===== src/rtl/ultrasonic_ping_scheduler.sv =====
// ultrasonic_ping_scheduler
// Time-shares up to NUM_SENSORS ultrasonic rangers so only one sensor pings at
// a time. Enabled sensors are visited round-robin. Each ping raises the trigger,
// times the echo pulse and posts one distance result (in cm) or a timeout.
//
// Ports
//   clk          system clock
//   reset_l      asynchronous reset, active low
//   enable       1 = keep scheduling; 0 = stop once the current ping is done
//   sensor_mask  bit i includes sensor i in the rotation (sampled in SELECT)
//   echo         raw echo pins, asynchronous to clk
//   trigger      trigger pins, at most one high at a time
//   dist_data    distance in cm, 16'hFFFF on timeout (held between reports)
//   dist_sensor  sensor index of the last result (held)
//   dist_timeout 1 = last result was a timeout (held)
//   dist_valid   one-cycle pulse when dist_* are updated
//   busy         1 whenever the scheduler is not idle
module ultrasonic_ping_scheduler #(
  parameter int NUM_SENSORS    = 4,
  parameter int TRIG_CYCLES    = 500,
  parameter int TIMEOUT_CYCLES = 1_500_000,
  parameter int GUARD_CYCLES   = 500_000,
  parameter int DIST_DIV       = 2900,
  parameter int CNT_W          = 24
) (
  input  logic                   clk,
  input  logic                   reset_l,
  input  logic                   enable,
  input  logic [NUM_SENSORS-1:0] sensor_mask,
  input  logic [NUM_SENSORS-1:0] echo,
  output logic [NUM_SENSORS-1:0] trigger,
  output logic [15:0]            dist_data,
  output logic [2:0]             dist_sensor,
  output logic                   dist_timeout,
  output logic                   dist_valid,
  output logic                   busy
);

  localparam int SEL_W = (NUM_SENSORS > 1) ? $clog2(NUM_SENSORS) : 1;

  typedef enum logic [2:0] {
    S_IDLE      = 3'd0,
    S_SELECT    = 3'd1,
    S_TRIG      = 3'd2,
    S_WAIT_RISE = 3'd3,
    S_MEASURE   = 3'd4,
    S_REPORT    = 3'd5,
    S_GUARD     = 3'd6
  } state_t;

  state_t                 r_state;
  logic [NUM_SENSORS-1:0] r_echo_meta;
  logic [NUM_SENSORS-1:0] r_echo_sync;
  logic [NUM_SENSORS-1:0] r_echo_prev;
  logic [SEL_W-1:0]       r_cur;
  logic [SEL_W-1:0]       r_rr;
  logic [CNT_W-1:0]       r_cnt;
  logic [CNT_W-1:0]       r_presc;
  logic [15:0]            r_cm;
  logic [NUM_SENSORS-1:0] r_trigger;
  logic [15:0]            r_dist_data;
  logic [2:0]             r_dist_sensor;
  logic                   r_dist_timeout;
  logic                   r_dist_valid;
  logic                   r_busy;

  logic [SEL_W-1:0]       w_next_sel;
  logic [NUM_SENSORS-1:0] w_sel_onehot;
  logic                   w_mask_any;
  logic                   w_echo_cur;
  logic                   w_echo_rise;

  // First set mask bit strictly after the round-robin pointer, wrapping; a
  // single enabled sensor therefore picks itself again.
  function automatic logic [SEL_W-1:0] f_next_sel(input logic [NUM_SENSORS-1:0] mask,
                                                  input logic [SEL_W-1:0]       rr);
    logic [SEL_W-1:0] sel;
    logic [SEL_W-1:0] idx;
    logic             found;
    sel   = rr;
    found = 1'b0;
    for (int k = 1; k <= NUM_SENSORS; k++) begin
      idx = SEL_W'((int'(rr) + k) % NUM_SENSORS);
      if (!found && mask[idx]) begin
        sel   = idx;
        found = 1'b1;
      end else begin
        found = found;
      end
    end
    return sel;
  endfunction

  assign w_next_sel  = f_next_sel(sensor_mask, r_rr);
  assign w_mask_any  = |sensor_mask;
  // Only the selected channel is ever looked at, so echo on others is ignored.
  assign w_echo_cur  = r_echo_sync[r_cur];
  assign w_echo_rise = r_echo_sync[r_cur] & ~r_echo_prev[r_cur];

  // One-hot trigger pattern for the sensor chosen in SELECT.
  always_comb begin
    w_sel_onehot             = '0;
    w_sel_onehot[w_next_sel] = 1'b1;
  end

  // Two-flop echo synchroniser plus a delayed copy for edge detection.
  always_ff @(posedge clk or negedge reset_l) begin
    if (!reset_l) begin
      r_echo_meta <= '0;
      r_echo_sync <= '0;
      r_echo_prev <= '0;
    end else begin
      r_echo_meta <= echo;
      r_echo_sync <= r_echo_meta;
      r_echo_prev <= r_echo_sync;
    end
  end

  // Ping scheduler FSM; results are registered on entry to REPORT so that
  // dist_valid is high exactly for the REPORT cycle.
  always_ff @(posedge clk or negedge reset_l) begin
    if (!reset_l) begin
      r_state        <= S_IDLE;
      r_cur          <= '0;
      r_rr           <= SEL_W'(NUM_SENSORS - 1);
      r_cnt          <= '0;
      r_presc        <= '0;
      r_cm           <= 16'd0;
      r_trigger      <= '0;
      r_dist_data    <= 16'd0;
      r_dist_sensor  <= 3'd0;
      r_dist_timeout <= 1'b0;
      r_dist_valid   <= 1'b0;
      r_busy         <= 1'b0;
    end else begin
      r_dist_valid <= 1'b0;
      case (r_state)
        S_IDLE: begin
          if (enable && w_mask_any) begin
            r_state <= S_SELECT;
            r_busy  <= 1'b1;
          end else begin
            r_busy  <= 1'b0;
          end
        end
        S_SELECT: begin
          // Mask may have been cleared since the decision to come here.
          if (w_mask_any) begin
            r_cur     <= w_next_sel;
            r_trigger <= w_sel_onehot;
            r_cnt     <= '0;
            r_state   <= S_TRIG;
          end else begin
            r_state   <= S_IDLE;
            r_busy    <= 1'b0;
          end
        end
        S_TRIG: begin
          if (r_cnt == CNT_W'(TRIG_CYCLES - 1)) begin
            r_trigger <= '0;
            r_cnt     <= '0;
            r_state   <= S_WAIT_RISE;
          end else begin
            r_cnt     <= r_cnt + CNT_W'(1);
          end
        end
        S_WAIT_RISE: begin
          if (w_echo_rise) begin
            r_cm    <= 16'd0;
            r_presc <= '0;
            r_cnt   <= '0;
            r_state <= S_MEASURE;
          end else if (r_cnt == CNT_W'(TIMEOUT_CYCLES - 1)) begin
            r_dist_valid   <= 1'b1;
            r_dist_sensor  <= 3'(r_cur);
            r_dist_data    <= 16'hFFFF;
            r_dist_timeout <= 1'b1;
            r_state        <= S_REPORT;
          end else begin
            r_cnt <= r_cnt + CNT_W'(1);
          end
        end
        S_MEASURE: begin
          if (!w_echo_cur) begin
            r_dist_valid   <= 1'b1;
            r_dist_sensor  <= 3'(r_cur);
            r_dist_data    <= r_cm;
            r_dist_timeout <= 1'b0;
            r_state        <= S_REPORT;
          end else if (r_cnt == CNT_W'(TIMEOUT_CYCLES - 1)) begin
            r_dist_valid   <= 1'b1;
            r_dist_sensor  <= 3'(r_cur);
            r_dist_data    <= 16'hFFFF;
            r_dist_timeout <= 1'b1;
            r_state        <= S_REPORT;
          end else begin
            r_cnt <= r_cnt + CNT_W'(1);
            // Prescaler turns echo-high cycles into whole centimetres.
            if (r_presc == CNT_W'(DIST_DIV - 1)) begin
              r_presc <= '0;
              if (r_cm != 16'hFFFF) begin
                r_cm <= r_cm + 16'd1;
              end else begin
                r_cm <= r_cm;
              end
            end else begin
              r_presc <= r_presc + CNT_W'(1);
            end
          end
        end
        S_REPORT: begin
          r_rr    <= r_cur;
          r_cnt   <= '0;
          r_state <= S_GUARD;
        end
        S_GUARD: begin
          if (r_cnt == CNT_W'(GUARD_CYCLES - 1)) begin
            r_cnt <= '0;
            if (enable && w_mask_any) begin
              r_state <= S_SELECT;
            end else begin
              r_state <= S_IDLE;
              r_busy  <= 1'b0;
            end
          end else begin
            r_cnt <= r_cnt + CNT_W'(1);
          end
        end
        default: begin
          r_state   <= S_IDLE;
          r_trigger <= '0;
          r_busy    <= 1'b0;
        end
      endcase
    end
  end

  assign trigger      = r_trigger;
  assign dist_data    = r_dist_data;
  assign dist_sensor  = r_dist_sensor;
  assign dist_timeout = r_dist_timeout;
  assign dist_valid   = r_dist_valid;
  assign busy         = r_busy;

endmodule


===== config.mk =====
export PLATFORM = asap7
export DESIGN_NAME = ultrasonic_ping_scheduler
export DESIGN_NICKNAME = d
export VERILOG_FILES = /design/src/rtl/ultrasonic_ping_scheduler.sv
export SDC_FILE = /design/constraint.sdc
export NUM_CORES = 1
export LEC_CHECK = 0
export BUFFER_PORTS_ARGS = -buffer_cell BUFx2_ASAP7_75t_R
export CORE_UTILIZATION = 35
export CORNER = TC
export DETAILED_ROUTE_END_ITERATION = 8
export MAX_ROUTING_LAYER = M5
export PLACE_DENSITY = 0.51
export SLEW_MARGIN = 25
export SYNTH_ARGS = -nofsm -noshare
export SYNTH_HDL_FRONTEND = slang
export SYNTH_SLANG_ARGS = --single-unit

===== constraint.sdc =====
# times in ps, capacitances in fF
create_clock -name clk -period 530 [get_ports clk]
set_clock_uncertainty 20 [all_clocks]
set_input_delay 53 -clock clk [delete_from_list [all_inputs] [get_ports clk]]
set_output_delay 53 -clock clk [all_outputs]
set_load 3 [all_outputs]

# Word-level counts from Yosys, hierarchy flattened
# Index checks and enable logic that the tools add are counted.
# totals
regBits,109
in_bits,11
out_inout_bits,26
word_cells,150
# classes
addsub,7
magnitude_cmp,7
eq_ne,23
muxes,72
bitwise,4
n_reduce_logical,22
# op_table
cell,n
$mux W24,10
$pmux W24 S6,1
$mux W16,8
$pmux W16 S2,2
$add A24 B1 Y24 const B,2
$pmux W24 S2,1
$mux W3,9
$eq A24 B12 Y1 const B,1
$eq A24 B19 Y1 const B,1
$eq A24 B21 Y1 const B,1
$eq A24 B9 Y1 const B,1
$ne A2 B2 Y1 const B,12
$mux W1,21
$pmux W3 S7,1
$lt A2 B3 Y1 const B,6
$add A16 B1 Y16 const B,1
$ne A16 B16 Y1 const B,1
$bmux W1 S2,6
$pmux W4 S3,1
$mux W2,5
$eq A3 B3 Y1 const B,3
$reduce_and A3 Y1,3
$mux W4,2
$reduce_and A4 Y1,2
other kinds (20),34

# Longest topological paths before layout
# Gate-level depths: netlist of the first run.
# depth
word_depth,19
ltp_mapped,11

# Worst setup path after synthesis of the first run
# OpenSTA, ideal clock, no wires.
# synth_path
kind,reg2reg
start,reg r_cnt[0]
end,reg r_cm[11]
setup_time_ps,26.0
t_arrival_ps,379.5
required_ps,484.0
path_slack_ps,104.6
stages_incl_launch_ff,12
n_path_buf,4
path_cell_list,DFFASRHQNx1 -> OR5x1 -> BUFx3 -> OR5x1 -> BUFx3 -> OR3x1 -> AND3x1 -> OA21x2 -> BUFx6f -> BUFx6f -> AO21x1 -> OAI21x1
# synth_between
elab_chain_cells,3
# synth_rtl
item,line,text
start: declaration,57,logic [CNT_W-1:0] r_cnt;
start signal: assignment,164,r_cnt <= r_cnt + CNT_W'(1);
start signal: assignment,180,r_cnt <= r_cnt + CNT_W'(1);
start signal: assignment,197,r_cnt <= r_cnt + CNT_W'(1);
$eq A24 B21 Y1,190,end else if (r_cnt == CNT_W'(TIMEOUT_CYCLES - 1)) begin
$ne A2 B2 Y1 (no source line),n/a,
$reduce_and A6 Y1 (no source line),n/a,
end signal: assignment,202,r_cm <= r_cm + 16'd1;
end signal: assignment,204,r_cm <= r_cm;
end: declaration,59,logic [15:0] r_cm;
# No other way between the ends.
# A chain may end at the register's enable or synchronous reset.

# Final worst setup path of the first run
# layout_path
start,reg r_cnt[0]
end,reg r_presc[23]
# layout_between
elab_chain_cells,3
# layout_rtl
item,line,text
$eq A24 B21 Y1,190,
$ne A2 B2 Y1 (no source line),n/a,
$reduce_and A4 Y1 (no source line),n/a,
end signal: assignment,207,r_presc <= r_presc + CNT_W'(1);
end: declaration,58,logic [CNT_W-1:0] r_presc;
# No other way between the ends.

==> out/metrics.yaml, run 1 <==
placement:
  dpl_cell_area_um2: 95.7
  preCtsSetupSlack_ps: 74.9
  gp_congestion: 0.609
  place_hpwl_mm: 1.12
  port_buffers: 36
logic_synthesis:
  synth_area_leaders: "DFFASRHQNx1, OAI21x1, INVx1"
  ys_top_cells_by_count: "DFFASRHQNx1, INVx1, AND3x1, OR3x1"
  synth_top_area_cell: "DFFASRHQNx1"
  yosysTopAreaCellShare_pct: 47.8
  synth.avg_cell_area_um2: 0.147
  ys_types: 41
  async_flop_share_pct: 100
  synthFlopType: "DFFASRHQNx1"
  yosys.cell_count.top_type: "DFFASRHQNx1"
  synth_area_um2: 86.5
  postSynthCellCount: 589
  yosysSeqAreaShare_pct: 47.8
  yosys_warnings: 1
  ys_ff_latch: 109
clocking:
  cts_root_buf: "BUFx4"
  path_clk_slew_ps: 32
  cts_setup_buffers: 0
  cts_sinks: 109
  clockBufferDepth: 2
  clock_latency_ps: 70
  cts_buffers: 9
  cts_resized: 0
  ctsHoldBuffers: 13
  tritoncts: "built"
  h-tree-depth: 3
die:
  die_h_um: 17.7
  dieWidth_um: 17.7
  core_um2: 241
  io_pins: 37
  num_rows: 57
  start_util_pct: 35.9
  dieArea_um2: 314
routing:
  wl_m3_um: 816
  wirelength_mm: 1.60
  ant_nets: 0
  drc: 0
  wl_m4_um: 72
  avgRoutedWirePerCell_um: 1.85
  detail_route.first_pass.iterations: 3
  drtIter0Drc: 126
  wl_m2_um: 676
  via_count: 5739
  via_per_inst: 6.65
cells_and_area:
  stdcell_area_um2: 99.5
  antenna_cells: 0
  final_nets: 755
  area_growth_pct: 15.0
  fin_util_pct: 41.3
  drive_gt1_share_pct: 23.1
power:
  irDropWorstVdd_v: 0.00219
  power_leakage_nw: 68.3
  pwr_density_cell_nw_per_um2: 7270
sta:
  grt_setup_unrepaired: "no"
  drv_slew: 0
  fin_setup_tns_ps: 0
  worstMarginPinSlew_ps: 116
  setup-violations-final: 0
  hold_slack_ps: 4.80
  min_period_ps: 462
  finalHoldViolations: 0
  worst_slack_ps: 67.7
  slew_headroom_pct: 63.8
  finalCritPeriodShare_pct: 87.2
  fmax_mhz: 2160
global_routing:
  grt_pass1_vias: 5424
  grt_usage_pct: 8.14
  grt_pass1_wl_mm: 2.63
  grt_overflow: 0
  grt_max_degree: 73
run_status:
  status: "completed"
setup_path:
  endpoint_kind: "flip-flop"
  required_ps: 563
  arrival_ps: 495
  critPathMaxFanout: 13
  critical_path_class: "reg -> reg"
  crit_path_start_kind: "flip-flop"
hold_path:
  hold_class: "in -> async"
job:
  cap_violations: 0
per-layer routing:
| metal | vias to the layer above | part of all wire (%) | GRT usage [%] |
|---|---|---|---|
| M1 | 2216 | - | - |
| M2 | 3300 | 42 | 14.5 |
| M3 | 190 | 51 | 13.0 |
| M4 | 33 | 4.5 | 1.39 |
| M5 | 0 | 2.0 | 1.53 |
| M6 | 0 | 0 | - |
| M7 | - | 0 | - |
report_power, final:
part | total (mW) | switching [mW] | internal, mW
combinational | 0.332 | 0.197 | 0.134
sequential | 0.257 | 0.0369 | 0.220
clock | 0.135 | 0.0882 | 0.0463
logic make-up (layout without fill, tap and decap cells):
group | Yosys count | count (layout) | synth area share (%)
AND/OR/NAND/NOR | 220 | 220 | 24.1
AO/OA/AOI/OAI | 126 | 126 | 17.1
buffers and inverters | 112 | 164 | 6.96
flip-flops | 109 | 109 | 47.8
XOR/XNOR | 21 | 21 | 4.05
other | 1 | 109 | 0.0506
registers in the layout, indices dropped and copies added, names as in the netlist, 4 cells and up:
register / flops
r_echo_meta: 4
r_echo_prev: 4
r_echo_sync: 4
r_presc: 24
trigger: 4
dist_data: 16
r_cnt: 24
r_cm: 16
layout make-up:
class | count | area (um^2)
Fill cell | 1201 | 142
Inverter | 85 | 3.72
Tap cell | 114 | 3.32
Clock inverter | 6 | 0.846
Sequential cell | 109 | 41.3
Multi-Input combinational cell | 367 | 39.1
Clock buffer | 10 | 1.12
Tie cell | 109 | 4.77
Timing Repair Buffer | 63 | 5.29
final timing paths:
kind	startpoint	end	slack, ps	depth (start not counted)
worst min register to register	r_echo_sync[2]	r_echo_prev[2]	24	1
worst max register to register	r_cnt[0]	r_presc[23]	68	7
worst max-delay path	r_cnt[0]	r_presc[23]	68	7
worst min-delay path	reset_l	r_presc[21]	5	4
min in group clk	echo[1]	r_echo_meta[1]	8	4
max in group asynchronous	reset_l	r_cm[11]	402	5
through the flow:
step	instances	total power, mW
finish	863	0.724
global route	863	0.757
CTS	858	0.729
detailed placement	829	0.593
global placement	829	0.591
floorplan	697	0.538
placed cells by master, fill, tap and decap left out, types with 10 or more instances in the layout:
master	n
OR4x1	19
AND3x1	38
OAI21x1	33
BUFx2	51
AND2x2	29
OR3x1	34
DFFASRHQNx1	109
TIEHIx1	109
AO21x1	24
INVx1	85
OA21x2	25
OR2x2	13
NAND2x1	33
OR5x1	14
AOI22x1	16
NOR2x1	14
AND4x1	10
critical path: stages, from the launching register on:
cell and delay, ps:
DFFASRHQNx1 82, OR5x1 58, OR5x1 68, OR4x1 58, AND5x1 66, AND5x1 45, XNOR2x2 28, AND2x2 19
(Power assumes the default switching activity.)
==> run 2: changes to the inputs <==
BUFFER_PORTS_ARGS = default   (was -buffer_cell BUFx2_ASAP7_75t_R)
CTS_BUF_LIST = BUFx4_ASAP7_75t_R   (was default)
DONT_BUFFER_PORTS = 1   (was default)
HOLD_SLACK_MARGIN = 6.0   (was default)
PLACE_DENSITY = 0.49   (was 0.51)
==> run 2 against run 1 <==
Clock power decreased by 13%. Die area unchanged. Critical path depth unchanged. Routed wire length decreased by 0.81%. First-iteration DRC count increased by 19%. Core utilization decreased by 1.2 points. Flip-flop and latch count unchanged. Register-to-register slack improved by 2 ps. Combinational power decreased by 8.7%. Critical path type unchanged. Highest routed layer unchanged.
==> out/metrics.yaml, run 2 (synthesis results as in run 1) <==
sta:
  finalCritPeriodShare_pct: 86.9
  drv_slew: 0
  slew_headroom_pct: 42.7
  finalHoldViolations: 0
  fmax_mhz: 2170
  fin_setup_tns_ps: 0
  setup-violations-final: 0
  min_period_ps: 461
  worstMarginPinSlew_ps: 183
  grt_setup_unrepaired: "no"
die:
  die_h_um: 17.7
  io_pins: 37
  core_um2: 241
  num_rows: 57
  dieWidth_um: 17.7
  start_util_pct: 35.9
  dieArea_um2: 314
power:
  irDropWorstVdd_v: 0.00198
  pwr_density_cell_nw_per_um2: 7020
  power_leakage_nw: 64.7
placement:
  dpl_cell_area_um2: 92.8
  port_buffers: 0
  place_hpwl_mm: 1.09
  gp_congestion: 0.594
setup_path:
  slowest_stage: "DFFASRHQNx1"
  max_stage_delay_ps: 81
  crit_path_start_kind: "flip-flop"
  critPathMaxFanout: 13
  arrival_ps: 493
  cp_cell_sequence: "OR5x1, OR5x1, OR4x1, AND5x1, AND5x1, XNOR2x2, AND2x2"
  endpoint_kind: "flip-flop"
  critical_path_class: "reg -> reg"
  required_ps: 562
routing:
  drtIter0Drc: 150
  wl_m4_um: 69
  drc: 0
  wl_m2_um: 677
  avgRoutedWirePerCell_um: 1.89
  via_count: 5642
  ant_nets: 0
  routed.top_layer: "M5"
  via_per_inst: 6.74
  detail_route.first_pass.iterations: 3
  wirelength_mm: 1.58
  wl_m3_um: 802
global_routing:
  grt_overflow: 0
  grt_pass1_vias: 5248
  grt_max_degree: 69
  grt_pass1_wl_mm: 2.61
  grt_usage_pct: 8.11
clocking:
  clock_latency_ps: 69
  path_clk_slew_ps: 32
  cts_buffers: 9
  clockBufferDepth: 2
  cts_setup_buffers: 0
  cts_root_buf: "BUFx4"
  tritoncts: "built"
  h-tree-depth: 3
  cts_sinks: 109
hold_path:
  hold_class: "in -> reg"
cells_and_area:
  stdcell_area_um2: 96.7
  top_regs: "r_cnt x24, r_presc x24"
  antenna_cells: 0
  final_nets: 731
  final_cell_mix: "DFFASRHQNx1, TIEHIx1, INVx1, AND3x1, OR3x1"
  area_growth_pct: 11.8
  drive_gt1_share_pct: 20.3
run_status:
  status: "completed"
job:
  cap_violations: 0
-- run 2: report_power, final --
| group | switching (mW) | total [mW] | internal, mW |
|---|---|---|---|
| logic | 0.190 | 0.303 | 0.113 |
| registers | 0.0373 | 0.258 | 0.221 |
| clock network | 0.0814 | 0.118 | 0.0362 |
-- run 2: stage by stage --
step | hold slack, ps | worst slack [ps] | instances | total power, mW | utilization, %
after floorplan | 6.33 | 105 | 697 | 0.538 | -
after global placement | 16.4 | 78.8 | 791 | 0.557 | 38.5
after detailed placement | 16.6 | 74.1 | 791 | 0.559 | 38.5
after CTS | 6.25 | 70.3 | 833 | 0.686 | 40.0
after global routing | 8.17 | 55.0 | 837 | 0.710 | 40.1
final | 11.1 | 69.2 | 837 | 0.679 | 40.1
-- run 2: metal layers --
metal  GRT usage (%)  vias up
M4              1.55       28
M3              12.6      165
M7                 -        -
M2              14.7     3288
M1                 -     2161
M6                 -        0
M5              1.45        0
-- run 2: timing repair --
item,in CTS,in global routing
endpoints found under the hold margin,119,4
setup endpoints to repair,0,0
hold buffers,28,4
-- run 2: layout make-up --
| type | count | area (um^2) |
|---|---|---|
| inverters | 85 | 3.72 |
| clock inverters | 5 | 0.467 |
| well taps | 114 | 3.32 |
| multi-input cells | 367 | 39.1 |
| fillers | 1178 | 144 |
| flip-flops and latches | 109 | 41.3 |
| clock buffers | 9 | 0.919 |
| repair buffers | 39 | 3.05 |
| tie cells | 109 | 4.77 |
-- run 2: final timing paths --
kind | cells past startpoint | slack [ps] | endpoint | startpoint
max | 7 | 69 | r_presc[23] | r_cnt[0]
min | 5 | 11 | r_cur[1] | sensor_mask[3]
max reg2reg | 7 | 69 | r_presc[23] | r_cnt[0]
min reg2reg | 1 | 25 | r_echo_prev[3] | r_echo_sync[3]
max in group asynchronous | 5 | 356 | busy | reset_l
min in group asynchronous | 4 | 18 | r_presc[14] | reset_l
-- run 2: worst max-delay path: cells and delay by family, from the launching register on --
family	cells	cell delay, ps
xor+xnor	1	28
simple gates	6	313
flops	1	81
==> run 3: changes to the inputs <==
MAX_ROUTING_LAYER = default   (was M5)
==> run 3 against run 2 <==
Routed wire length increased by 0.76%. Worst setup slack lost 2.4 ps. Non-clock buffer count increased by 2. Power rose by 1.8%. Global-route usage decreased by 1.9 points. Combinational power about the same. Critical path depth unchanged. Count of clock-buffer cells in the layout is the same. Cell count up 0.48%. Critical endpoint unchanged. Largest cell class unchanged.
==> out/metrics.yaml, run 3 (synthesis results as in run 1) <==
cells_and_area:
  stdcell_area_um2: 97.3
  area_growth_pct: 12.5
  final_nets: 733
  post_layout_nonfiller_instances: 841
  fin_util_pct: 40.4
  multi_input_area_um2: 39.1
  final_cell_mix: "DFFASRHQNx1, TIEHIx1, INVx1, AND3x1, OR3x1"
  final-seq-area_um2: 41.3
  antenna_cells: 0
  top_regs: "r_cnt x24, r_presc x24"
  drive_gt1_share_pct: 20.8
  fillerInstances: 1182
power:
  irDropWorstVdd_v: 0.00230
  pwr_density_cell_nw_per_um2: 7100
  power_leakage_nw: 65.2
placement:
  dpl_cell_area_um2: 92.8
  place_hpwl_mm: 1.08
  gp_congestion: 0.544
  place_inst: 791
  port_buffers: 0
  preCtsSetupSlack_ps: 75.8
routing:
  detail_route.first_pass.iterations: 3
  wirelength_mm: 1.60
  drtIter0Drc: 108
  avgRoutedWirePerCell_um: 1.90
  via_per_inst: 6.80
  wl_m2_um: 688
  wl_m4_um: 72
  via_count: 5721
  wl_m3_um: 801
  drc: 0
  ant_nets: 0
die:
  core_um2: 241
  io_pins: 37
  num_rows: 57
  die_h_um: 17.7
  dieWidth_um: 17.7
  dieArea_um2: 314
  start_util_pct: 35.9
clocking:
  h-tree-depth: 3
  clockBufferDepth: 2
  cts_sinks: 109
  cts_root_buf: "BUFx4"
  clock_latency_ps: 70
  path_clk_slew_ps: 32
  cts_buffers: 9
  tritoncts: "built"
global_routing:
  grt_overflow: 0
  gr-usage-m2_pct: 14.9
  grt_max_degree: 64
  top_usage_layer: "M2"
  gr-usage-m4_pct: 1.42
  grt_usage_pct: 6.25
  grt_pass1_vias: 5308
  gr-usage-m3_pct: 12.7
  grt_pass1_wl_mm: 2.61
setup_path:
  critPathTopFamily: "simple AND/OR/NAND/NOR gates"
  crit_buf_inv: 0
  max_stage_delay_ps: 82
  crit_cells: 7
  critPathMaxFanout: 13
  crit_path_start_kind: "flip-flop"
  worst-r2r-cell-count: 7
  slowest_stage: "DFFASRHQNx1"
  r2r-start: "r_cnt[0]"
  required_ps: 562
  endpoint_kind: "flip-flop"
  crit_start: "r_cnt[0]"
  cp_cell_sequence: "OR5x1, OR5x1, OR4x1, AND5x1, AND5x1, XNOR2x2, AND2x2"
  arrival_ps: 496
  critical_path_class: "reg -> reg"
sta:
  fin_setup_tns_ps: 0
  fmax_mhz: 2160
  min_period_ps: 463
  setup-violations-final: 0
  slew_headroom_pct: 34.2
  drv_slew: 0
  worst_slack_ps: 66.9
  finalHoldViolations: 0
  grt_setup_unrepaired: "no"
  worstMarginPinSlew_ps: 211
  finalCritPeriodShare_pct: 87.4
hold_path:
  hold_class: "in -> async"
job:
  cap_violations: 0
run_status:
  status: "completed"
==> run 3: metrics by stage <==
stage                     total power, mW  hold slack, ps
final                               0.690            15.3
after global routing                0.722            13.6
after CTS                           0.698            13.5
after detailed placement            0.559            16.9
after global placement              0.557            16.3
after floorplan                     0.538            6.33
==> run 3: layout make-up <==
cell class | count | area share, %
Clock buffer | 9 | 0.944
Clock inverter | 7 | 0.944
Inverter | 85 | 3.82
Multi-Input combinational cell | 367 | 40.2
Sequential cell | 109 | 42.5
Tap cell | 114 | 3.42
Tie cell | 109 | 4.90
Timing Repair Buffer | 41 | 3.28
==> run 3: worst reg2reg max path, delay by kind of cell, from the launching register on <==
kind                      cells  stage delay (ps)
DFF                           1               82
xor gates and xnor gates      1               28
and+or+nand+nor               6              317
==> run 3: report_power, final <==
part	leakage (nW)	internal [mW]	switching (mW)
combinational	46.6	0.115	0.190
sequential	16.6	0.221	0.0374
clock	1.96	0.0391	0.0883
total	65.2	0.374	0.316
==> run 3: path summary, 6_finish.rpt <==
kind	slack, ps	to
worst max-delay path	67	r_presc[23]
worst min-delay path	15	r_presc[14]
worst min register to register	25	r_echo_sync[1]
max in group asynchronous	346	r_echo_sync[1]
min in group clk	15	r_state[0]
worst max register to register	67	r_presc[23]
==> run 3: layer usage <==
metal / vias to the layer above / part of all wire, %
M3: 191 / 50
M1: 2167 / -
M7: - / 0
M5: 0 / 2.1
M4: 31 / 4.5
M6: 0 / 0
M2: 3332 / 43
==> run 3: what timing repair did <==
item / CTS / global route
hold buffers: 34 / 0
setup buffers: 0 / 0
endpoints found under the hold margin: 120 / 0
endpoints found under the setup margin: 0 / 0
